Note: the PDK is modified. The flow below ran on ASAP7 with modified .lib files, in which the cells' delays, pin capacitances and power were randomly rescaled. The results are therefore not those of the original ASAP7. The other PDK files (.lef, .gds, wire RC) are unchanged.

## src/rtl/otter_intc_pkg.sv

```systemverilog
// Shared types and constants for the OTTER interrupt controller.
package otter_intc_pkg;

    typedef enum logic [1:0] {
        INTC_IDLE,
        INTC_TAKE,
        INTC_ISR
    } intc_state_t;

    localparam int INTC_NUM_SRC_DEF = 4;

    // Widest supported source count; the top slices this down to NUM_SRC.
    localparam logic [7:0] INTC_MASK_RST = 8'hFF;

endpackage

```

## src/rtl/intc_sync_edge.sv

```systemverilog
// Two-flop synchronizer, history flop and rising-edge detector for one
// asynchronous interrupt line.
module intc_sync_edge (
    input  logic i_clk,
    input  logic i_rst_n,
    input  logic i_d,
    output logic o_rise
);

    logic       r_s1;
    logic       r_s2;
    logic       r_s3;
    logic [2:0] r_warm;

    always_ff @(posedge i_clk or negedge i_rst_n) begin
        if (!i_rst_n) begin
            r_s1   <= 1'b0;
            r_s2   <= 1'b0;
            r_s3   <= 1'b0;
            r_warm <= 3'b000;
        end else begin
            r_s1   <= i_d;
            r_s2   <= r_s1;
            r_s3   <= r_s2;
            r_warm <= {r_warm[1:0], 1'b1};
        end
    end

    // Until the history flop holds a real sample, a line already high at
    // reset release would look like a fresh edge; suppress it.
    assign o_rise = r_s2 & ~r_s3 & r_warm[2];

endmodule

```

## src/rtl/intr_ctrl.sv

```systemverilog
// Interrupt controller: pending/mask registers, fixed-priority select and
// the take/in-service sequencer feeding the CSR trap path.
module intr_ctrl
    import otter_intc_pkg::*;
#(
    parameter int NUM_SRC = INTC_NUM_SRC_DEF,
    parameter int CW      = $clog2(NUM_SRC)
) (
    input  logic               INTC_CLK,
    input  logic               INTC_RST_N,
    input  logic [NUM_SRC-1:0] INTC_IRQ,
    input  logic               INTC_MIE,
    input  logic               INTC_BOUNDARY,
    input  logic               INTC_MRET_EXEC,
    input  logic               INTC_MASK_WE,
    input  logic [NUM_SRC-1:0] INTC_MASK_WD,
    output logic               INTC_INT_TAKEN,
    output logic [CW-1:0]      INTC_CAUSE,
    output logic [NUM_SRC-1:0] INTC_PENDING,
    output logic [NUM_SRC-1:0] INTC_MASK,
    output logic               INTC_IN_ISR
);

    localparam logic [NUM_SRC-1:0] MASK_RST = INTC_MASK_RST[NUM_SRC-1:0];

    logic [NUM_SRC-1:0] w_rise;
    logic [NUM_SRC-1:0] w_eligible;
    logic [NUM_SRC-1:0] w_clr;
    logic [NUM_SRC-1:0] r_pending;
    logic [NUM_SRC-1:0] r_mask;
    logic [CW-1:0]      w_winner;
    logic [CW-1:0]      r_cause;
    logic               w_take;
    intc_state_t        r_state;
    intc_state_t        w_state_nxt;

    for (genvar g = 0; g < NUM_SRC; g++) begin : g_src
        intc_sync_edge u_sync (
            .i_clk   (INTC_CLK),
            .i_rst_n (INTC_RST_N),
            .i_d     (INTC_IRQ[g]),
            .o_rise  (w_rise[g])
        );
    end

    assign w_eligible = r_pending & r_mask;

    // Scan high to low so the lowest set index is the one left standing.
    always_comb begin
        w_winner = '0;
        for (int i = NUM_SRC - 1; i >= 0; i--) begin
            if (w_eligible[i]) begin
                w_winner = CW'(i);
            end
        end
    end

    always_comb begin
        w_state_nxt = r_state;
        w_take      = 1'b0;
        case (r_state)
            INTC_IDLE: begin
                if ((|w_eligible) && INTC_MIE && INTC_BOUNDARY) begin
                    w_take      = 1'b1;
                    w_state_nxt = INTC_TAKE;
                end
            end
            INTC_TAKE: w_state_nxt = INTC_ISR;
            INTC_ISR: begin
                if (INTC_MRET_EXEC) begin
                    w_state_nxt = INTC_IDLE;
                end
            end
            default: w_state_nxt = INTC_IDLE;
        endcase
    end

    always_comb begin
        w_clr = '0;
        if (w_take) begin
            w_clr[w_winner] = 1'b1;
        end
    end

    always_ff @(posedge INTC_CLK or negedge INTC_RST_N) begin
        if (!INTC_RST_N) begin
            r_state <= INTC_IDLE;
        end else begin
            r_state <= w_state_nxt;
        end
    end

    // A rise arriving on the winner as it is taken re-pends it (set wins).
    always_ff @(posedge INTC_CLK or negedge INTC_RST_N) begin
        if (!INTC_RST_N) begin
            r_pending <= '0;
            r_mask    <= MASK_RST;
            r_cause   <= '0;
        end else begin
            r_pending <= (r_pending & ~w_clr) | w_rise;
            if (INTC_MASK_WE) begin
                r_mask <= INTC_MASK_WD;
            end
            if (w_take) begin
                r_cause <= w_winner;
            end
        end
    end

    assign INTC_INT_TAKEN = (r_state == INTC_TAKE);
    assign INTC_IN_ISR    = (r_state == INTC_ISR);
    assign INTC_CAUSE     = r_cause;
    assign INTC_PENDING   = r_pending;
    assign INTC_MASK      = r_mask;

endmodule

```

## config.mk

```make
export PLATFORM = asap7
export DESIGN_NAME = intr_ctrl
export DESIGN_NICKNAME = d
export VERILOG_FILES = /design/src/rtl/otter_intc_pkg.sv /design/src/rtl/intc_sync_edge.sv /design/src/rtl/intr_ctrl.sv
export SDC_FILE = /design/constraint.sdc
export NUM_CORES = 1
export LEC_CHECK = 0
export ABC_AREA = 1
export BC_NLDM_LIB_FILES = /design/modified/asap7sc7p5t_AO_RVT_FF_nldm_211120.lib /design/modified/asap7sc7p5t_INVBUF_RVT_FF_nldm_220122.lib /design/modified/asap7sc7p5t_OA_RVT_FF_nldm_211120.lib /design/modified/asap7sc7p5t_SIMPLE_RVT_FF_nldm_211120.lib /design/modified/asap7sc7p5t_SEQ_RVT_FF_nldm_220123.lib
export BUFFER_PORTS_ARGS = -buffer_cell BUFx4_ASAP7_75t_R
export CORE_ASPECT_RATIO = 1.25
export CORE_UTILIZATION = 53
export CORNER = BC
export DETAILED_ROUTE_END_ITERATION = 7
export PLACE_DENSITY = 0.86
export SYNTH_ARGS = -nofsm -noshare
export SYNTH_HDL_FRONTEND = slang
export SYNTH_SLANG_ARGS = --single-unit
```

## constraint.sdc

```tcl
# times in ps, capacitances in fF
create_clock -name INTC_CLK -period 180 [get_ports INTC_CLK]
set_input_delay 18 -clock INTC_CLK [delete_from_list [all_inputs] [get_ports INTC_CLK]]
set_output_delay 18 -clock INTC_CLK [all_outputs]
set_load 5 [all_outputs]
```

## asap7_excerpts/config.mk

```make
# From asap7/config.mk (excerpt)
# A value set with ?= is a default, which the design's own settings replace.
export DONT_USE_CELLS          = *x1p*_ASAP7* *xp*_ASAP7*
export DONT_USE_CELLS          += SDF* ICG*
export IO_PLACER_H             ?= M4
export IO_PLACER_V             ?= M5
export MIN_ROUTING_LAYER       ?= M2
export MIN_CLK_ROUTING_LAYER   ?= M4
export MAX_ROUTING_LAYER       ?= M7
```

## asap7_excerpts/tech.lef

```lef
# From asap7/lef/asap7_tech_1x_201209.lef (excerpt)
LAYER M2
  TYPE ROUTING ;
  DIRECTION HORIZONTAL ;
  WIDTH 0.018 ;
  PITCH 0.045 0.036 ;
END M2
LAYER M3
  TYPE ROUTING ;
  DIRECTION VERTICAL ;
  PITCH 0.036 ;
  WIDTH 0.018 ;
END M3
LAYER M4
  TYPE ROUTING ;
  DIRECTION HORIZONTAL ;
  PITCH 0.048 ;
  WIDTH 0.024 ;
END M4
LAYER M5
  TYPE ROUTING ;
  DIRECTION VERTICAL ;
  PITCH 0.048 ;
  WIDTH 0.024 ;
END M5
LAYER M6
  TYPE ROUTING ;
  DIRECTION HORIZONTAL ;
  PITCH 0.064 ;
  WIDTH 0.032 ;
END M6
LAYER M7
  TYPE ROUTING ;
  DIRECTION VERTICAL ;
  PITCH 0.064 ;
  WIDTH 0.032 ;
  TYPE ROUTING ;
  DIRECTION VERTICAL ;
END M7
# From asap7/lef/asap7sc7p5t_28_R_1x_220121a.lef (excerpt)
SITE asap7sc7p5t
  CLASS CORE ;
  SIZE 0.054 BY 0.270 ;
END asap7sc7p5t
```

## asap7_excerpts/setRC.tcl

```tcl
# From asap7/setRC.tcl (excerpt)
# kohm/um and fF/um, for estimates until the routed wires are extracted.
set_layer_rc -layer M2 -resistance 4.62311E-02 -capacitance 1.84542E-01
set_layer_rc -layer M3 -resistance 3.63251E-02 -capacitance 1.53955E-01
set_layer_rc -layer M4 -resistance 2.03083E-02 -capacitance 1.89434E-01
set_layer_rc -layer M5 -resistance 1.93005E-02 -capacitance 1.71593E-01
set_layer_rc -layer M6 -resistance 1.18619E-02 -capacitance 1.76146E-01
set_layer_rc -layer M7 -resistance 1.25311E-02 -capacitance 1.47030E-01
set_wire_rc -signal -resistance 3.23151E-02 -capacitance 1.73323E-01
set_wire_rc -clock -resistance 5.13971E-02 -capacitance 1.44549E-01
```

## asap7_excerpts/modified/cells.lib

```liberty
/* modified .lib (not the original values) */
/* Excerpt of the modified library that the flow read. Cells: for some kinds of gate, the type with
   the most total area after synthesis (run 1). Some cells of the worst setup path after synthesis
   (run 1) are included. Delay tables are given for some arcs of that path, cut to the rows and
   columns near its slews and loads. Further tables are examples, with their first few index points
   only. Units and nominal conditions, the same in each file, are given once. Other cells,
   attributes and tables are omitted. */
/* /design/modified/asap7sc7p5t_AO_RVT_FF_nldm_211120.lib (modified) */
library (asap7sc7p5t_AO_RVT_FF_nldm_211120) {
  delay_model : table_lookup;
  capacitive_load_unit (1,ff);
  leakage_power_unit : "1pW";
  time_unit : "1ps";
  voltage_unit : "1V";
  nom_voltage : 0.77;
  lu_table_template (delay_template_7x7_x1) {
    variable_1 : input_net_transition;
    variable_2 : total_output_net_capacitance;
  }
  power_lut_template (power_template_7x7_x1) {
    variable_1 : input_transition_time;
    variable_2 : total_output_net_capacitance;
  }
  cell (AO21x1_ASAP7_75t_R) {
    area : 0.08748;
    leakage_power () {
      value : 52.4897;
    }
    pin (Y) {
      direction : output;
      function : "(A1 * A2) + (B)";
      internal_power () {
        related_pin : "B";
        when : "(!A1 * !A2)";
        rise_power (power_template_7x7_x1) {
          index_1 ("5, 10");
          index_2 ("0.72, 1.44, 2.88");
          values ( \
            "0.190581, 0.199547, 0.207323", \
            "0.18143, 0.188808, 0.196856" \
          );
        }
      }
    }
    pin (A1) {
      direction : input;
      capacitance : 0.576607;
    }
    pin (A2) {
      direction : input;
      capacitance : 0.589781;
    }
    pin (B) {
      direction : input;
      capacitance : 0.590051;
    }
  }
  cell (AOI21x1_ASAP7_75t_R) {
    area : 0.11664;
    pin (Y) {
      direction : output;
      function : "(!A1 * !B) + (!A2 * !B)";
      timing () {
        related_pin : "A2";
        timing_sense : negative_unate;
        timing_type : combinational;
        cell_fall (delay_template_7x7_x1) {
          index_1 ("5, 10, 20");
          index_2 ("2.88, 5.76, 11.52");
          values ( \
            "12.6484, 19.6373, 33.532", \
            "13.8579, 20.8464, 34.7368", \
            "16.1026, 23.3133, 37.2195" \
          );
        }
      }
    }
    pin (A1) {
      direction : input;
      capacitance : 1.153;
    }
    pin (A2) {
      direction : input;
      capacitance : 1.01349;
    }
    pin (B) {
      direction : input;
      capacitance : 1.15471;
    }
  }
}
/* /design/modified/asap7sc7p5t_INVBUF_RVT_FF_nldm_220122.lib (modified) */
library (asap7sc7p5t_INVBUF_RVT_FF_nldm_211120) {
  lu_table_template (delay_template_7x7_x1) {
    variable_1 : input_net_transition;
    variable_2 : total_output_net_capacitance;
  }
  power_lut_template (power_template_7x7_x1) {
    variable_1 : input_transition_time;
    variable_2 : total_output_net_capacitance;
  }
  cell (BUFx2_ASAP7_75t_R) {
    area : 0.0729;
    leakage_power () {
      value : 116.551;
    }
    pin (Y) {
      direction : output;
      function : "A";
      timing () {
        related_pin : "A";
        timing_sense : positive_unate;
        timing_type : combinational;
        cell_rise (delay_template_7x7_x1) {
          index_1 ("5, 10");
          index_2 ("1.44, 2.88");
          values ( \
            "10.7797, 12.7225", \
            "12.075, 14.0128" \
          );
        }
      }
    }
    pin (A) {
      direction : input;
      capacitance : 0.513567;
    }
  }
  cell (INVx1_ASAP7_75t_R) {
    area : 0.04374;
    leakage_power () {
      value : 22.179;
    }
    pin (Y) {
      direction : output;
      function : "!A";
      timing () {
        related_pin : "A";
        timing_sense : negative_unate;
        timing_type : combinational;
        cell_rise (delay_template_7x7_x1) {
          index_1 ("5, 10, 20");
          index_2 ("0.72, 1.44, 2.88");
          values ( \
            "5.76583, 7.9582, 12.2512", \
            "7.40664, 9.8251, 14.0988", \
            "9.7287, 12.9412, 18.0032" \
          );
        }
      }
      internal_power () {
        related_pin : "A";
        rise_power (power_template_7x7_x1) {
          index_1 ("5, 10, 20");
          index_2 ("0.72, 1.44");
          values ( \
            "0.24666, 0.254037", \
            "0.237491, 0.241931", \
            "0.240694, 0.242429" \
          );
        }
      }
    }
    pin (A) {
      direction : input;
      capacitance : 0.574321;
    }
  }
}
/* /design/modified/asap7sc7p5t_OA_RVT_FF_nldm_211120.lib (modified) */
library (asap7sc7p5t_OA_RVT_FF_nldm_211120) {
  lu_table_template (delay_template_7x7_x1) {
    variable_1 : input_net_transition;
    variable_2 : total_output_net_capacitance;
  }
  cell (OAI22x1_ASAP7_75t_R) {
    area : 0.1458;
    leakage_power () {
      value : 79.2515;
    }
    pin (Y) {
      direction : output;
      function : "(!A1 * !A2) + (!B1 * !B2)";
      timing () {
        related_pin : "A1";
        timing_sense : negative_unate;
        timing_type : combinational;
        cell_rise (delay_template_7x7_x1) {
          index_1 ("5, 10, 20");
          index_2 ("0.72, 1.44, 2.88");
          values ( \
            "10.603, 13.4362, 18.8995", \
            "12.1688, 14.9937, 20.5239", \
            "14.4607, 17.7999, 23.7729" \
          );
        }
      }
    }
    pin (A1) {
      direction : input;
      capacitance : 1.17369;
    }
    pin (A2) {
      direction : input;
      capacitance : 1.30849;
    }
    pin (B1) {
      direction : input;
      capacitance : 1.0823;
    }
    pin (B2) {
      direction : input;
      capacitance : 1.22427;
    }
  }
}
/* /design/modified/asap7sc7p5t_SIMPLE_RVT_FF_nldm_211120.lib (modified) */
library (asap7sc7p5t_SIMPLE_RVT_FF_nldm_250407) {
  lu_table_template (delay_template_7x7) {
    variable_1 : input_net_transition;
    variable_2 : total_output_net_capacitance;
  }
  cell (AND2x2_ASAP7_75t_R) {
    area : 0.08748;
    cell_leakage_power : 61.231;
    leakage_power () {
      value : 61.231;
    }
    pin (Y) {
      direction : output;
      function : "(A * B)";
    }
    pin (A) {
      direction : input;
      capacitance : 0.508974;
    }
    pin (B) {
      direction : input;
      capacitance : 0.51931;
    }
  }
  cell (AND2x4_ASAP7_75t_R) {
    area : 0.1458;
    pin (Y) {
      direction : output;
      function : "(A * B)";
      timing () {
        related_pin : "B";
        timing_sense : positive_unate;
        timing_type : combinational;
        cell_rise (delay_template_7x7) {
          index_1 ("5, 10, 20");
          index_2 ("2.88, 5.76");
          values ( \
            "11.3799, 13.4016", \
            "12.5601, 14.5787", \
            "14.6484, 16.679" \
          );
        }
      }
    }
    pin (A) {
      direction : input;
      capacitance : 1.01546;
    }
    pin (B) {
      direction : input;
      capacitance : 0.97857;
    }
  }
  cell (NAND2x2_ASAP7_75t_R) {
    area : 0.1458;
    cell_leakage_power : 92.0096;
    leakage_power () {
      value : 92.0096;
    }
    pin (Y) {
      direction : output;
      function : "(!A) + (!B)";
      timing () {
        related_pin : "A";
        timing_sense : negative_unate;
        timing_type : combinational;
        cell_rise (delay_template_7x7) {
          index_1 ("5, 10");
          index_2 ("1.44, 2.88");
          values ( \
            "10.5521, 13.3162", \
            "12.8076, 15.5885" \
          );
        }
      }
    }
    pin (A) {
      direction : input;
      capacitance : 1.88918;
    }
    pin (B) {
      direction : input;
      capacitance : 1.99958;
    }
  }
  cell (NOR2x1_ASAP7_75t_R) {
    area : 0.08748;
    cell_leakage_power : 46.7904;
    leakage_power () {
      value : 46.7904;
    }
    pin (Y) {
      direction : output;
      function : "(!A * !B)";
      timing () {
        related_pin : "A";
        timing_sense : negative_unate;
        timing_type : combinational;
        cell_rise (delay_template_7x7) {
          index_1 ("5, 10, 20");
          index_2 ("0.72, 1.44");
          values ( \
            "8.92376, 11.4083", \
            "10.5267, 13.0905", \
            "12.5917, 15.6485" \
          );
        }
      }
    }
    pin (A) {
      direction : input;
      capacitance : 0.980496;
    }
    pin (B) {
      direction : input;
      capacitance : 0.993771;
    }
  }
  cell (OR2x2_ASAP7_75t_R) {
    area : 0.08748;
    cell_leakage_power : 133.499;
    leakage_power () {
      value : 133.499;
    }
    pin (Y) {
      direction : output;
      function : "(A) + (B)";
      timing () {
        related_pin : "B";
        timing_sense : positive_unate;
        timing_type : combinational;
        cell_rise (delay_template_7x7) {
          index_1 ("20, 40, 80");
          index_2 ("1.44, 2.88");
          values ( \
            "16.2156, 18.3476", \
            "19.7317, 21.9213", \
            "24.3609, 26.6541" \
          );
        }
      }
    }
    pin (A) {
      direction : input;
      capacitance : 0.568378;
    }
    pin (B) {
      direction : input;
      capacitance : 0.566322;
    }
  }
  cell (TIEHIx1_ASAP7_75t_R) {
    area : 0.04374;
    cell_leakage_power : 0.735119;
    leakage_power () {
      value : 0.735119;
    }
    pin (H) {
      direction : output;
      function : "1";
    }
  }
}
/* /design/modified/asap7sc7p5t_SEQ_RVT_FF_nldm_220123.lib (modified) */
library (asap7sc7p5t_SEQ_RVT_FF_nldm_220123) {
  lu_table_template (delay_template_7x7) {
    variable_1 : input_net_transition;
    variable_2 : total_output_net_capacitance;
  }
  power_lut_template (passive_power_template_7x1) {
    variable_1 : input_transition_time;
  }
  cell (DFFASRHQNx1_ASAP7_75t_R) {
    area : 0.37908;
    leakage_power () {
      value : 162.07;
    }
    pin (QN) {
      direction : output;
      function : "IQN";
      timing () {
        related_pin : "CLK";
        timing_sense : non_unate;
        timing_type : rising_edge;
        cell_rise (delay_template_7x7) {
          index_1 ("5, 10, 20");
          index_2 ("1.44, 2.88");
          values ( \
            "48.9757, 56.0295", \
            "50.8212, 57.8784", \
            "54.0981, 61.1547" \
          );
        }
      }
    }
    pin (CLK) {
      direction : input;
      capacitance : 0.518247;
      internal_power () {
        when : "(!D * !RESETN * !SETN * !QN)";
        rise_power (passive_power_template_7x1) {
          index_1 ("5, 10, 20");
          values ( \
            "0.424815, 0.418668, 0.412714" \
          );
        }
      }
    }
    pin (D) {
      direction : input;
      capacitance : 0.642132;
    }
    pin (RESETN) {
      direction : input;
      capacitance : 0.826996;
    }
    pin (SETN) {
      direction : input;
      capacitance : 1.19939;
    }
    ff (IQN,IQNN) {
      clear : "!SETN";
      clocked_on : "CLK";
      next_state : "!D";
      preset : "!RESETN";
    }
  }
}
```

# results with the modified .lib
# After elaboration in Yosys (flattened, before gate mapping)
# Index checks and enable logic that the tools add are counted.
dict set report word_totals {
  ff_bits 36
  in_bits 14
  wordCells 60
}
dict set report classes {
  order_cmp 2
  n_eq_ne 4
  n_mux 12
  bitwise_logic 16
  reduce_logical 6
}
# operator n
set ops {}
lappend ops {{2-to-1 mux 2 bit} 6}
lappend ops {{AND 1 bit} 8}
lappend ops {{AND 4 bit} 2}
lappend ops {{case mux 2 bit (3 select lines)} 1}
lappend ops {{2-to-1 mux 4 bit} 1}
lappend ops {{inequality test 2 bit (second input constant)} 2}
lappend ops {{inverter 1 bit} 4}
lappend ops {{inverter 4 bit} 1}
lappend ops {{bitwise OR 4 bit} 1}
lappend ops {{OR reduction 4 bit} 1}
lappend ops {{logical AND 1 bit} 3}
lappend ops {{less-than comparator 2 x 3 -> 1 bit (second input constant)} 1}
lappend ops {{2-to-1 mux 1 bit} 3}
lappend ops {{demux 1 bit (select 2 bit)} 1}
lappend ops {{== test 2 x 1 -> 1 bit (second input constant)} 1}
lappend ops {{== test 2 bit (second input constant)} 1}
lappend ops {{>= comparator 2 x 1 -> 1 bit (second input constant)} 1}
lappend ops {{zero test 2 bit} 1}
lappend ops {{AND reduction 2 bit} 1}

# Logic depth before layout (Yosys ltp)
# Gate-level depths: netlist (run 1).
dict set report depth {
  word_depth 13
  ltp_mapped 6
  ltp_nobuf 6
}

# Cells and area by module
# Synthesis (run 1) repeated with hierarchy kept, for this count alone.
dict set report unflattened {
  hier_cells 123
  hier_area_um2 20.004
}
# module n_inst cells_per_inst area_each_um2
set modules_own_cells {}
lappend modules_own_cells {intc_sync_edge 4 13 2.683}
lappend modules_own_cells {intr_ctrl 1 71 9.273}

# Worst setup path after synthesis (run 1)
# Ideal clock, no wire load.
dict set report synth_timing {
  kind {reg-to-reg}
  from {reg r_pending[1] (netlist: INTC_PENDING[1])}
  to {reg r_cause[0] (netlist: INTC_CAUSE[0])}
  setup_ps 18.2
  t_arrival_ps 133.5
  slack_ps 28.3
  stages_incl_launch_ff 6
  path_cell_list {DFFASRHQNx1 > OR2x2 > AND2x4 > AOI21x1 > OR2x2 > NAND2x2}
}
dict set report synth_via {
  elab_chain_cells 6
  word_cells_on_any_way 8
  cone_classes {4 x mux; 1 x bitwise; 3 x reduce/logical}
}
# item line
set synth_rtl {}
lappend synth_rtl {{start, declared} intr_ctrl.sv:29} ;# logic [NUM_SRC-1:0] r_pending;
lappend synth_rtl {{start signal, assigned} intr_ctrl.sv:100} ;# r_pending <= (r_pending & ~w_clr) | w_rise;
lappend synth_rtl {{AND 4 bit *} intr_ctrl.sv:46} ;# assign w_eligible = r_pending & r_mask;
lappend synth_rtl {{OR reduction 4 bit} intr_ctrl.sv:63} ;# if ((|w_eligible) && INTC_MIE && INTC_BOUNDARY) begin
lappend synth_rtl {{logical AND 1 bit (2 in a row)} intr_ctrl.sv:63}
lappend synth_rtl {{2-to-1 mux 1 bit} intr_ctrl.sv:63}
lappend synth_rtl {{2-to-1 mux 1 bit} intr_ctrl.sv:61} ;# case (r_state)
lappend synth_rtl {{end signal, assigned} intr_ctrl.sv:105} ;# r_cause <= w_winner;
lappend synth_rtl {{end, declared} intr_ctrl.sv:32} ;# logic [CW-1:0] r_cause;
# Every way passes the cells marked *; elsewhere a longest branch is shown, timed or not.
# A chain may end at the register's enable or synchronous reset.

# Worst setup path in the final report (run 1)
dict set report layout_timing {
  from {reg r_mask[1] (netlist: INTC_MASK[1])}
  to {reg r_cause[0] (netlist: INTC_CAUSE[0])}
}
dict set report layout_via {
  elab_chain_cells 6
  word_cells_on_any_way 8
  cone_classes {4 x mux; 1 x bitwise; 3 x reduce/logical}
}
# item line
set layout_rtl {}
lappend layout_rtl {{start, declared} intr_ctrl.sv:30} ;# logic [NUM_SRC-1:0] r_mask;
lappend layout_rtl {{start signal, assigned} intr_ctrl.sv:97} ;# r_mask <= MASK_RST;
lappend layout_rtl {{start signal, assigned} intr_ctrl.sv:102} ;# r_mask <= INTC_MASK_WD;
lappend layout_rtl {{AND 4 bit *} intr_ctrl.sv:46}
lappend layout_rtl {{OR reduction 4 bit} intr_ctrl.sv:63}
lappend layout_rtl {{logical AND 1 bit (2 in a row)} intr_ctrl.sv:63}
lappend layout_rtl {{2-to-1 mux 1 bit} intr_ctrl.sv:63}
lappend layout_rtl {{2-to-1 mux 1 bit} intr_ctrl.sv:61}
# Marks and branches as above.

# Use of the excerpt's cells after synthesis (run 1)
# lib_cell n area_um2
set synth_cell_usage {}
lappend synth_cell_usage {DFFASRHQNx1 27 10.235}
lappend synth_cell_usage {INVx1 27 1.181}
lappend synth_cell_usage {AO21x1 7 0.612}
lappend synth_cell_usage {AND2x2 6 0.525}
lappend synth_cell_usage {NOR2x1 6 0.525}
lappend synth_cell_usage {OR2x2 6 0.525}
lappend synth_cell_usage {AOI21x1 3 0.350}
lappend synth_cell_usage {AND2x4 2 0.292}
lappend synth_cell_usage {NAND2x2 2 0.292}
lappend synth_cell_usage {OAI22x1 1 0.146}
lappend synth_cell_usage {BUFx2 1 0.073}
lappend synth_cell_usage {TIEHIx1 1 0.044}
lappend synth_cell_usage {{other types (4)} 9 0.889}
lappend synth_cell_usage {total 98 15.688}

# Cell delays on the worst setup path before layout (run 1)
# Ideal clock, no wire load.
dict set report synth_launch {
  kind {reg-to-reg}
  launch_clk_at_ps 0.0
}
# lib_cell pins edges input_slew_ps fanout output_load_fF arc_delay_ps
set synth_arcs {}
lappend synth_arcs {DFFASRHQNx1 CLK->QN rise->rise 0.0 3 2.30 51.3}
lappend synth_arcs {OR2x2 B->Y rise->rise 28.8 2 2.11 18.8}
lappend synth_arcs {AND2x4 B->Y rise->rise 9.4 3 2.11 11.9}
lappend synth_arcs {AOI21x1 A2->Y rise->fall 5.8 5 5.22 18.5}
lappend synth_arcs {OR2x2 B->Y fall->fall 33.2 1 1.83 22.3}
lappend synth_arcs {NAND2x2 A->Y fall->rise 8.8 1 0.64 10.7}
dict set report synth_path_end {
  t_arrival_ps 133.5
  t_required_ps 161.8
  slack_ps 28.3
}

# results with the modified .lib
==> results of run 1 <==
routing by layer:
| metal | GRT usage (%) | part of all wire, % |
|---|---|---|
| M7 | 0 | 0 |
| M6 | 0 | 0 |
| M5 | 2.38 | 4.2 |
| M4 | 1.62 | 6.3 |
| M3 | 11.7 | 52 |
| M2 | 12.6 | 37 |
cells in the mapped netlist, drive strengths merged:
cell,count
OAI21,1
AND3,4
TIEHI,1
NOR2,6
AND2,8
NAND3,1
OR2,6
OAI22,1
DFFASRHQN,27
AO21,7
NAND2,5
INV,27
BUF,1
AOI21,3
final cells by class:
type                    instances  area (um2)  share of cell area [%]
clock inverters                 1      0.0729                   0.331
flip-flops and latches         27        10.2                    46.5
multi-input cells              42        4.16                    18.9
clock buffers                   3       0.219                   0.993
inverters                      27        1.18                    5.36
tie cells                      28        1.22                    5.56
repair buffers                 40        3.66                    16.6
well taps                      44        1.28                    5.82
flip-flops by register name (all words and copies together) (netlist names):
register             flops
INTC_MASK                4
INTC_PENDING             4
g_src.u_sync.r_s1        4
g_src.u_sync.r_s2        4
g_src.u_sync.r_s3        4
g_src.u_sync.r_warm      3
INTC_CAUSE               2
r_state                  2
cell families after synthesis:
family	after synthesis	synth area share, %
AOI/OAI and AO/OA	12	7.81
DFF	27	65.2
and+or+nand+nor	30	18.7
buffers and inverters	28	7.99
other	1	0.279
metrics by stage:
stage,hold WS [ps],std cells,cell area (um2),power [mW]
5_1_grt,0.347,212,22.0,0.655
2_1_floorplan,-13.2,125,16.9,0.445
6_report,1.67,212,22.0,0.638
3_3_place_gp,19.7,194,20.7,0.528
4_1_cts,1.58,212,22.0,0.642
3_5_place_dp,19.7,194,20.7,0.531
worst register-to-register path, stage by stage, from the launching register on:
cell	delay, ps
DFFASRHQNx1	62
OR2x2	21
AND2x4	12
AOI21x1	20
OR2x2	24
NAND2x2	11
cells in the final DEF (no fill, tap or decap), drive strengths merged:
| cell type | netlist | layout |
|---|---|---|
| DFFASRHQN | 27 | 27 |
| TIEHI | 1 | 28 |
| OR2 | 6 | 6 |
| AND2 | 8 | 8 |
| NOR2 | 6 | 6 |
| OAI21 | 1 | 1 |
| OAI22 | 1 | 1 |
| NAND3 | 1 | 1 |
| AOI21 | 3 | 3 |
| BUF | 1 | 43 |
| INV | 27 | 28 |
| AND3 | 4 | 4 |
| NAND2 | 5 | 5 |
| AO21 | 7 | 7 |
power breakdown:
group          switching (mW)  internal, mW
clock                  0.0668        0.0401
combinational          0.0998         0.133
sequential             0.0174         0.281
total                   0.184         0.454
worst min path at each step:
stage                start                    to  slack, ps  cells after the start
2_1_floorplan   INTC_RST_N          INTC_MASK[0]        -13                      0
3_3_place_gp   INTC_IRQ[3]  g_src[3].u_sync.r_s1         20                      1
3_5_place_dp   INTC_IRQ[1]  g_src[1].u_sync.r_s1         20                      1
4_1_cts        INTC_IRQ[0]  g_src[0].u_sync.r_s1          2                      3
5_1_grt        INTC_IRQ[1]  g_src[1].u_sync.r_s1        0.3                      3
6_report       INTC_IRQ[0]  g_src[0].u_sync.r_s1          2                      3
==> out/qor.txt, run 1 <==
Status -> finished, final reports clean
Clk sinks -> 27
Global-route wire length before repair -> 424 um
Residual DRC -> 0
Die area -> 55.5 um2
Starting Density -> 55.0%
Critical path's slowest cell -> DFFASRHQNx1
Cells after Synth -> 98
Pre-CTS setup slack -> 20.3 ps
Final Critical Period -> 165 ps
Final setup violation count -> 0
Num rows -> 22
CP Depth -> 5
Setup ws final -> 15.2 ps
Initial DRC count -> 6
Synth top area cells -> DFFASRHQNx1, INVx1, AO21x1
Library cells used by synthesis -> 16
Number of antenna-violating nets in the routed design -> 0
Register area share after synthesis -> 65.2%
Vias in the first global route -> 1003
Family with the most delay on the worst path -> simple AND/OR/NAND/NOR gates
H-tree Lvls -> 1
Yosys top cell area share -> 65.2%
Worst setup path startpoint -> INTC_MASK[1]
Actual slew at the worst max-slew pin -> 81.3 ps
Setup crit end kind -> flip-flop
Mean Syn Cell Area -> 0.160 um2
Total grt overflow -> 0
RePlAce Congestion -> 0.470
Cell Pwr Density -> 29000 mW/mm2
Port buffer count -> 25
Worst skew pair latency -> 31 ps
Critical Path Max Stage Delay -> 62 ps
Max Fclk -> 6070 MHz
Vias per cell -> 4.64
Reg2reg end -> INTC_CAUSE[0]
HPWL after detailed placement -> 189 um
Clock Skew -> 3.04 ps
CP most frequent cell -> OR2x2
Slew Limit Fails -> 0
Worst flop-to-flop path startpoint -> INTC_MASK[1]
RSZ-0062 raised after global routing -> false
Final wirelength -> 237 um
# IOs -> 26
Pre-Repair DR Iteration Count -> 2
Largest net degree at the start of global routing -> 28
Worst Path Arrival -> 181 ps
Final hold vios -> 0
Worst vdd ir -> 0.0155 V
Worst rel slew slack -> 74.6%
Layout cell share with drive strength beyond 1 -> 35.7%
Clock Pin Slew Worst Setup and Hold Paths -> 28 ps
Worst Path Max Fanout -> 5
P&R area growth vs syn -> 40.4%
Chip Height -> 8.08 um
M4 WL post-DR -> 15 um
Nets -> 183
Wirelength per Cell -> 1.12 um
CP startpoint kind -> flip-flop
Final worst-path cycle share -> 91.6%
Setup tns final -> 0 ps
Setup bufs post-CTS -> 0
Cell count of the worst reg-to-reg path -> 5
Reg2Reg Setup Slack -> 15 ps
Total GRT Usage -> 5.80%
Mapped Area -> 15.7 um2
TritonCTS Buffers -> 3
Maximum Capacitance Violations -> 0
Core area -> 28.5 um2
Required time worst endpoint -> 196 ps
Worst Setup EP -> INTC_CAUSE[0]
Antenna cells -> 0
Ys Warns -> 1
Largest area contributor in the netlist -> DFFASRHQNx1
CTS tree -> done
WL M3 -> 124 um
Setup Crit Path Kind -> reg -> reg
Hold Crit Class -> in -> reg
Clk root buf -> BUFx2
WL M2 -> 87 um
Hold Buf Count CTS -> 14
Number of synthesized register bits -> 27
Total vias in the final route -> 983
Die X -> 6.87 um
Clk buf depth -> 2
Final core occ -> 77.2%
FILL cells -> 153
Leakage -> 9.67 nW
Critical Path, Cell by Cell -> OR2x2 > AND2x4 > AOI21x1 > OR2x2 > NAND2x2
Post-cts sizing count -> 0
Worst Path Buf+Inv -> 0
Note: power is estimated with default switching activity, not from simulation.
==> run 2, diff against run 1 <==
CORE_UTILIZATION = 55   (was 53)
CTS_BUF_LIST = BUFx2_ASAP7_75t_R BUFx4_ASAP7_75t_R BUFx8_ASAP7_75t_R   (was unset)
PLACE_DENSITY = 0.81   (was 0.86)
# results with the modified .lib
==> run 2 against run 1 <==
Routed wire length rose by 3.0%. Clock skew fell by 0.39 ps. Power rose by 1.8%. Critical endpoint unchanged. Hold slack improved by 0.70 ps. Combinational power barely moved. Count of clock-buffer cells in the layout rose by 1. Setup slack improved by 1.7 ps. Sequential share of layout area rose by 0.093 points.
==> out/qor.txt, run 2 (synthesis gave the netlist of run 1 again) <==
FILL cells -> 131 (was 153)
Worst rel slew slack -> 75.0% (was 74.6%)
CP startpoint kind -> flip-flop (unchanged)
Multi-input logic area -> 4.16 um2 (unchanged)
Total grt overflow -> 0 (unchanged)
Required time worst endpoint -> 196 ps (about the same)
Core area -> 26.6 um2 (was 28.5 um2)
Starting Density -> 58.9% (was 55.0%)
P&R area growth vs syn -> 40.1% (was 40.4%)
Clk buf depth -> 2 (unchanged)
TritonCTS Buffers -> 3 (unchanged)
Antenna cells -> 0 (unchanged)
Number of antenna-violating nets in the routed design -> 0 (unchanged)
Global-route wire length before repair -> 424 um (unchanged)
Design Area, Final -> 22.0 um2 (about the same)
M4 WL post-DR -> 29 um (was 15 um)
Total vias in the final route -> 995 (was 983)
RePlAce Congestion -> 0.473 (was 0.470)
Die X -> 6.78 um (was 6.87 um)
Most common library cell in the layout ignoring fill and taps -> TIEHIx1 (unchanged)
Worst Path Arrival -> 179 ps (was 181 ps)
Critical Path, Cell by Cell -> OR2x2 > AND2x4 > AOI21x1 > OR2x2 > NAND2x2 (unchanged)
Setup ws final -> 16.9 ps (was 15.2 ps)
Final setup violation count -> 0 (unchanged)
RSZ-0062 raised after global routing -> false (unchanged)
Total GRT Usage -> 6.45% (was 5.80%)
CP most frequent cell -> OR2x2 (unchanged)
Vias in the first global route -> 999 (was 1003)
Final worst-path cycle share -> 90.6% (was 91.6%)
Pwr Total -> 0.650 mW (was 0.638 mW)
Clock Pin Slew Worst Setup and Hold Paths -> 26 ps (was 28 ps)
Pre-Repair DR Iteration Count -> 2 (unchanged)
Slew Limit Fails -> 0 (unchanged)
Largest net degree at the start of global routing -> 28 (unchanged)
WL M2 -> 75 um (was 87 um)
Reg2Reg Setup Slack -> 17 ps (was 15 ps)
Die area -> 54.0 um2 (was 55.5 um2)
Final wirelength -> 244 um (was 237 um)
Setup crit end kind -> flip-flop (unchanged)
Post-cts sizing count -> 0 (unchanged)
Clock Skew -> 2.65 ps (was 3.04 ps)
Area after DPL -> 20.6 um2 (was 20.7 um2)
Final Critical Period -> 163 ps (was 165 ps)
Num rows -> 21 (was 22)
Pre-CTS setup slack -> 21.6 ps (was 20.3 ps)
Status -> finished, final reports clean (unchanged)
Initial DRC count -> 13 (was 6)
Maximum Capacitance Violations -> 0 (unchanged)
Residual DRC -> 0 (unchanged)
Family with the most delay on the worst path -> simple AND/OR/NAND/NOR gates (unchanged)
Max Fclk -> 6130 MHz (was 6070 MHz)
Critical path's slowest cell -> DFFASRHQNx1 (unchanged)
Hold WS -> 2.37 ps (was 1.67 ps)
Most frequent cells in the layout -> TIEHIx1, DFFASRHQNx1, INVx1 (unchanged)
HPWL after detailed placement -> 192 um (was 189 um)
Reg area -> 10.2 um2 (unchanged)
Setup tns final -> 0 ps (unchanged)
H-tree Lvls -> 1 (unchanged)
Nets -> 183 (unchanged)
# IOs -> 26 (unchanged)
Leakage -> 9.70 nW (was 9.67 nW)
Chip Height -> 7.97 um (was 8.08 um)
Wirelength per Cell -> 1.16 um (was 1.12 um)
Worst Path Buf+Inv -> 0 (unchanged)
Hold Crit Class -> in -> reg (unchanged)
Worst Path Max Fanout -> 5 (unchanged)
Clk root buf -> BUFx2 (unchanged)
CTS tree -> done (unchanged)
Cell Pwr Density -> 29600 mW/mm2 (was 29000 mW/mm2)
Worst skew pair latency -> 31 ps (about the same)
Worst vdd ir -> 0.0139 V (was 0.0155 V)
Actual slew at the worst max-slew pin -> 79.9 ps (was 81.3 ps)
Clk sinks -> 27 (unchanged)
Port buffer count -> 25 (unchanged)
Final hold vios -> 0 (unchanged)
Layout cell share with drive strength beyond 1 -> 35.7% (unchanged)
Vias per cell -> 4.74 (was 4.64)
Setup Crit Path Kind -> reg -> reg (unchanged)
Critical Path Max Stage Delay -> 61 ps (was 62 ps)
WL M3 -> 124 um (unchanged)
[run 2: changes by cell type in the layout (fill, tap and decap cells not counted)]
cell   change
BUFx3      -1
BUFx4      +1
BUFx2      +1
INVx3      -1
[run 2: power by group]
group / internal [mW] / switching, mW / leakage [nW]
clock network: 0.0551 / 0.0638 / 0.277
registers: 0.281 / 0.0183 / 2.72
logic: 0.132 / 0.0994 / 6.71
[run 2: layout make-up]
cell class | count | share of cell area (%)
Clock buffer | 4 | 1.46
Inverter | 27 | 5.37
Multi-Input combinational cell | 42 | 18.9
Sequential cell | 27 | 46.6
Tap cell | 42 | 5.57
Tie cell | 28 | 5.57
Timing Repair Buffer | 40 | 16.6
[run 2: worst reg2reg max path: stages (launching register included)]
cell and delay, ps:
DFFASRHQNx1 61, OR2x2 21, AND2x4 12, AOI21x1 20, OR2x2 23, NAND2x2 11
[run 2: through the flow]
stage	utilization [%]	instances
global placement	77.2	191
global route	82.5	210
detailed placement	77.2	191
CTS	82.3	209
finish	82.5	210
floorplan	-	125
[run 2: worst paths after layout]
| kind | from | end | cells after the start |
|---|---|---|---|
| max | INTC_MASK[2] | INTC_CAUSE[0] | 5 |
| min | INTC_MRET_EXEC | r_state[1] | 3 |
| max reg2reg | INTC_MASK[2] | INTC_CAUSE[0] | 5 |
| min reg2reg | g_src[1].u_sync.r_s1 | g_src[1].u_sync.r_s2 | 1 |
| max in group asynchronous | INTC_RST_N | INTC_MASK[1] | 3 |
| min in group asynchronous | INTC_RST_N | INTC_CAUSE[1] | 3 |
[run 2: routing by layer]
| layer | share of wire (%) | track usage, % |
|---|---|---|
| M2 | 31 | 12.3 |
| M3 | 51 | 13.2 |
| M4 | 12 | 2.69 |
| M5 | 5.3 | 3.70 |
| M6 | 0 | 0 |
| M7 | 0 | 0 |
[run 2: repair_timing]
action,CTS,global route
hold endpoints to repair,35,1
hold buffers,14,1
setup buffers,0,0
==> run 3, diff against run 2 <==
CORE_UTILIZATION = 52   (was 55)
PLACE_DENSITY = 0.79   (was 0.81)
SKIP_CTS_REPAIR_TIMING = 1   (was unset)
SYNTH_HIERARCHICAL = 1   (was unset)
SYNTH_MINIMUM_KEEP_SIZE = 0   (was unset)
clock period = 140 ps   (was 180 ps; I/O delays follow)
# results with the modified .lib
==> run 3 against run 2 <==
Cell count increased by 33%. The flow now finishes with violations (negative setup slack). Count of clock-buffer cells in the layout increased by 3. Critical path depth increased by 1. Sequential cell count increased by 9. Clock power increased by 110%. Critical path type unchanged. Hold slack got worse by 0.11 ps. Setup slack got worse by 32 ps.
==> out/qor.txt, run 3 <==
Maximum Capacitance Violations -> 0 (unchanged)
Core area -> 37.2 um2 (was 26.6 um2)
CP startpoint kind -> flip-flop (unchanged)
HPWL after detailed placement -> 222 um (was 192 um)
Port buffer count -> 25 (unchanged)
Synth top area cells -> DFFASRHQNx1, INVx1, AO21x1 (unchanged)
Cell Pwr Density -> 38000 mW/mm2 (was 29600 mW/mm2)
Starting Density -> 53.8% (was 58.9%)
Global-route wire length before repair -> 473 um (was 424 um)
Yosys top cell area share -> 68.2% (was 65.2%)
Mean Syn Cell Area -> 0.163 um2 (was 0.160 um2)
Cells after DPL -> 244 (was 191)
Status -> finished, violations left (was finished, final reports clean)
Pre-CTS setup slack -> -13.6 ps (was 21.6 ps)
Failing checks -> negative setup slack
Largest area contributor in the netlist -> DFFASRHQNx1 (unchanged)
Chip Height -> 8.93 um (was 7.97 um)
Critical Path, Cell by Cell -> AND2x2 > NAND2x2 > AOI21x1 > BUFx3 > AOI21x1 > OR2x2 (was OR2x2 > AND2x4 > AOI21x1 > OR2x2 > NAND2x2)
Layout Cells excl Fill -> 280 (was 210)
Register area share after synthesis -> 68.2% (was 65.2%)
Slew Limit Fails -> 0 (unchanged)
Clk sinks -> 36 (was 27)
Clock share of power -> 21.9% (was 18.3%)
Worst rel slew slack -> 70.7% (was 75.0%)
TritonCTS Buffers -> 5 (was 3)
Cells after Synth -> 123 (was 98)
Clock Pin Slew Worst Setup and Hold Paths -> 20 ps (was 26 ps)
CP most frequent cell -> AOI21x1 (was OR2x2)
Final setup violation count -> 5 (was 0)
Total GRT Usage -> 5.56% (was 6.45%)
Nets -> 243 (was 183)
H-tree Lvls -> 2 (was 1)
RSZ-0062 raised after global routing -> true (was false)
Synth top cells by count -> DFFASRHQNx1, INVx1, AO21x1, NOR2x1 (was DFFASRHQNx1, INVx1, AO21x1)
Initial DRC count -> 31 (was 13)
Cell Int Power -> 0.838 mW (was 0.468 mW)
Most frequent cells in the layout -> TIEHIx1, DFFASRHQNx1, INVx1 (unchanged)
Critical path's slowest cell -> DFFASRHQNx1 (unchanged)
P&R area growth vs syn -> 49.1% (was 40.1%)
Logic pwr share -> 35.9% (was 35.6%)
Post-synthesis simple-gate area fraction -> 14.7% (was 18.7%)
Number of synthesized register bits -> 36 (was 27)
Synthesized-area fraction occupied by adder cells -> 0% (unchanged)
Worst Path Max Fanout -> 4 (was 5)
Antenna cells -> 0 (unchanged)
Compound-Gate Fraction of Synth Area -> 6.05% (was 7.81%)
Worst skew pair latency -> 31 ps (about the same)
Max Fclk -> 6460 MHz (was 6130 MHz)
Pre-Repair DR Iteration Count -> 2 (unchanged)
RePlAce Congestion -> 0.504 (was 0.473)
Hold WS -> 2.26 ps (was 2.37 ps)
# IOs -> 26 (unchanged)
Top reg by flops -> g_src.u_sync/r_warm
Total grt overflow -> 0 (unchanged)
Actual slew at the worst max-slew pin -> 93.9 ps (was 79.9 ps)
Final worst-path cycle share -> 111% (was 90.6%)
Number of antenna-violating nets in the routed design -> 0 (unchanged)
Synth Flop Type -> DFFASRHQNx1 (unchanged)
Setup Crit Path Kind -> reg -> reg (unchanged)
Leakage -> 14.2 nW (was 9.70 nW)
Sw frac -> 26.2% (was 27.9%)
Seq pwr share -> 42.2% (was 46.1%)
Vias in the first global route -> 1121 (was 999)
Mapped Area -> 20.0 um2 (was 15.7 um2)
Clk root buf -> BUFx2 (unchanged)
Die X -> 7.55 um (was 6.78 um)
Vias per cell -> 4.47 (was 4.74)
Setup crit end kind -> flip-flop (unchanged)
Num rows -> 25 (was 21)
Clk buf depth -> 2 (unchanged)
Hold Crit Class -> in -> reg (unchanged)
Design Area, Final -> 29.8 um2 (was 22.0 um2)
Clock Skew -> 2.42 ps (was 2.65 ps)
Wirelength per Cell -> 1.10 um (was 1.16 um)
Final Critical Period -> 155 ps (was 163 ps)
Ys async rst share -> 100% (unchanged)
Max FFs per register -> 12
Top-count cell post-synth -> DFFASRHQNx1
Worst Path Arrival -> 171 ps (was 179 ps)
CTS tree -> done (unchanged)
Largest net degree at the start of global routing -> 37 (was 28)
Xor and xnor area share after synthesis -> 0% (unchanged)
Final wirelength -> 309 um (was 244 um)
Setup ws final -> -14.8 ps (was 16.9 ps)
Library cells used by synthesis -> 19 (was 16)
Required time worst endpoint -> 156 ps (was 196 ps)
Area after DPL -> 26.5 um2 (was 20.6 um2)
Worst vdd ir -> 0.0226 V (was 0.0139 V)
Final hold vios -> 0 (unchanged)
Residual DRC -> 0 (unchanged)
Final core occ -> 80.2% (was 82.5%)
Switching Power -> 0.297 mW (was 0.182 mW)
Most common library cell in the layout ignoring fill and taps -> TIEHIx1 (unchanged)
Main combinational cell family by area after synthesis -> simple AND/OR/NAND/NOR gates (unchanged)
Total vias in the final route -> 1252 (was 995)
Ys Warns -> 36 (was 1)
Layout cell share with drive strength beyond 1 -> 45.2% (was 35.7%)
Critical Path Max Stage Delay -> 55 ps (was 61 ps)
Die area -> 67.4 um2 (was 54.0 um2)
## run 3: cell count changes after synthesis, sizes merged, moves of 2 or more
cell,delta
INV,+12
AND3,+2
TIEHI,+4
DFFASRHQN,+9
AND2,-2
AND4,+2
## run 3: kinds of logic (layout without fill, tap and decap cells)
family          count (synthesis)  count (layout)
other cells                     5              40
buf+inv                        40             112
compound gates                 12              12
flops                          36              36
simple gates                   30              30
## run 3: metrics by stage
stage	setup TNS, ps	power (mW)
CTS	-56.7	1.08
global route	-73.9	1.16
floorplan	-35.8	0.684
detailed placement	-31.5	0.839
global placement	-23.8	0.835
finish	-44.0	1.13
## run 3: final cells by class
class,count,area [um2]
clock inverters,1,0.0583
repair buffers,65,5.96
inverters,39,2.06
well taps,50,1.46
clock buffers,7,0.569
flip-flops and latches,36,13.6
fillers,184,7.35
tie cells,40,1.75
multi-input cells,42,4.33
## run 3: per-layer routing
metal | wire [um] | track usage [%] | part of all wire (%)
M6 | 0 | 0 | 0
M7 | 0 | 0 | 0
M4 | 24 | 2.36 | 7.8
M3 | 167 | 11.7 | 54
M2 | 102 | 10.5 | 33
M5 | 14 | 2.65 | 4.5
## run 3: power groups by stage
stage	Sequential (mW)	Combinational, mW	Clock [mW]
3_5_place_dp	0.490	0.349	0
2_1_floorplan	0.495	0.189	0
6_report	0.479	0.408	0.248
3_3_place_gp	0.489	0.345	0
4_1_cts	0.479	0.349	0.251
5_1_grt	0.481	0.421	0.261
## run 3: worst paths after layout
check,depth (start not counted),slack (ps),end,start
hold / removal,2,2,INTC_MASK[1],INTC_MASK_WE
min in group asynchronous,5,11,INTC_MASK[1],INTC_RST_N
setup reg to reg,6,-15,INTC_PENDING[1],r_state[0]
hold reg to reg,1,35,g_src[3].u_sync/r_warm[2],g_src[3].u_sync/r_warm[1]
max in group asynchronous,5,88,g_src[3].u_sync/r_s1,INTC_RST_N
setup / recovery,6,-15,INTC_PENDING[1],r_state[0]
## run 3: worst max-delay path, delay by kind of cell (launching register included)
kind	cells	cell delay, ps
simple gates	3	43
compound gates	2	27
buf+inv	1	15
flops	1	55
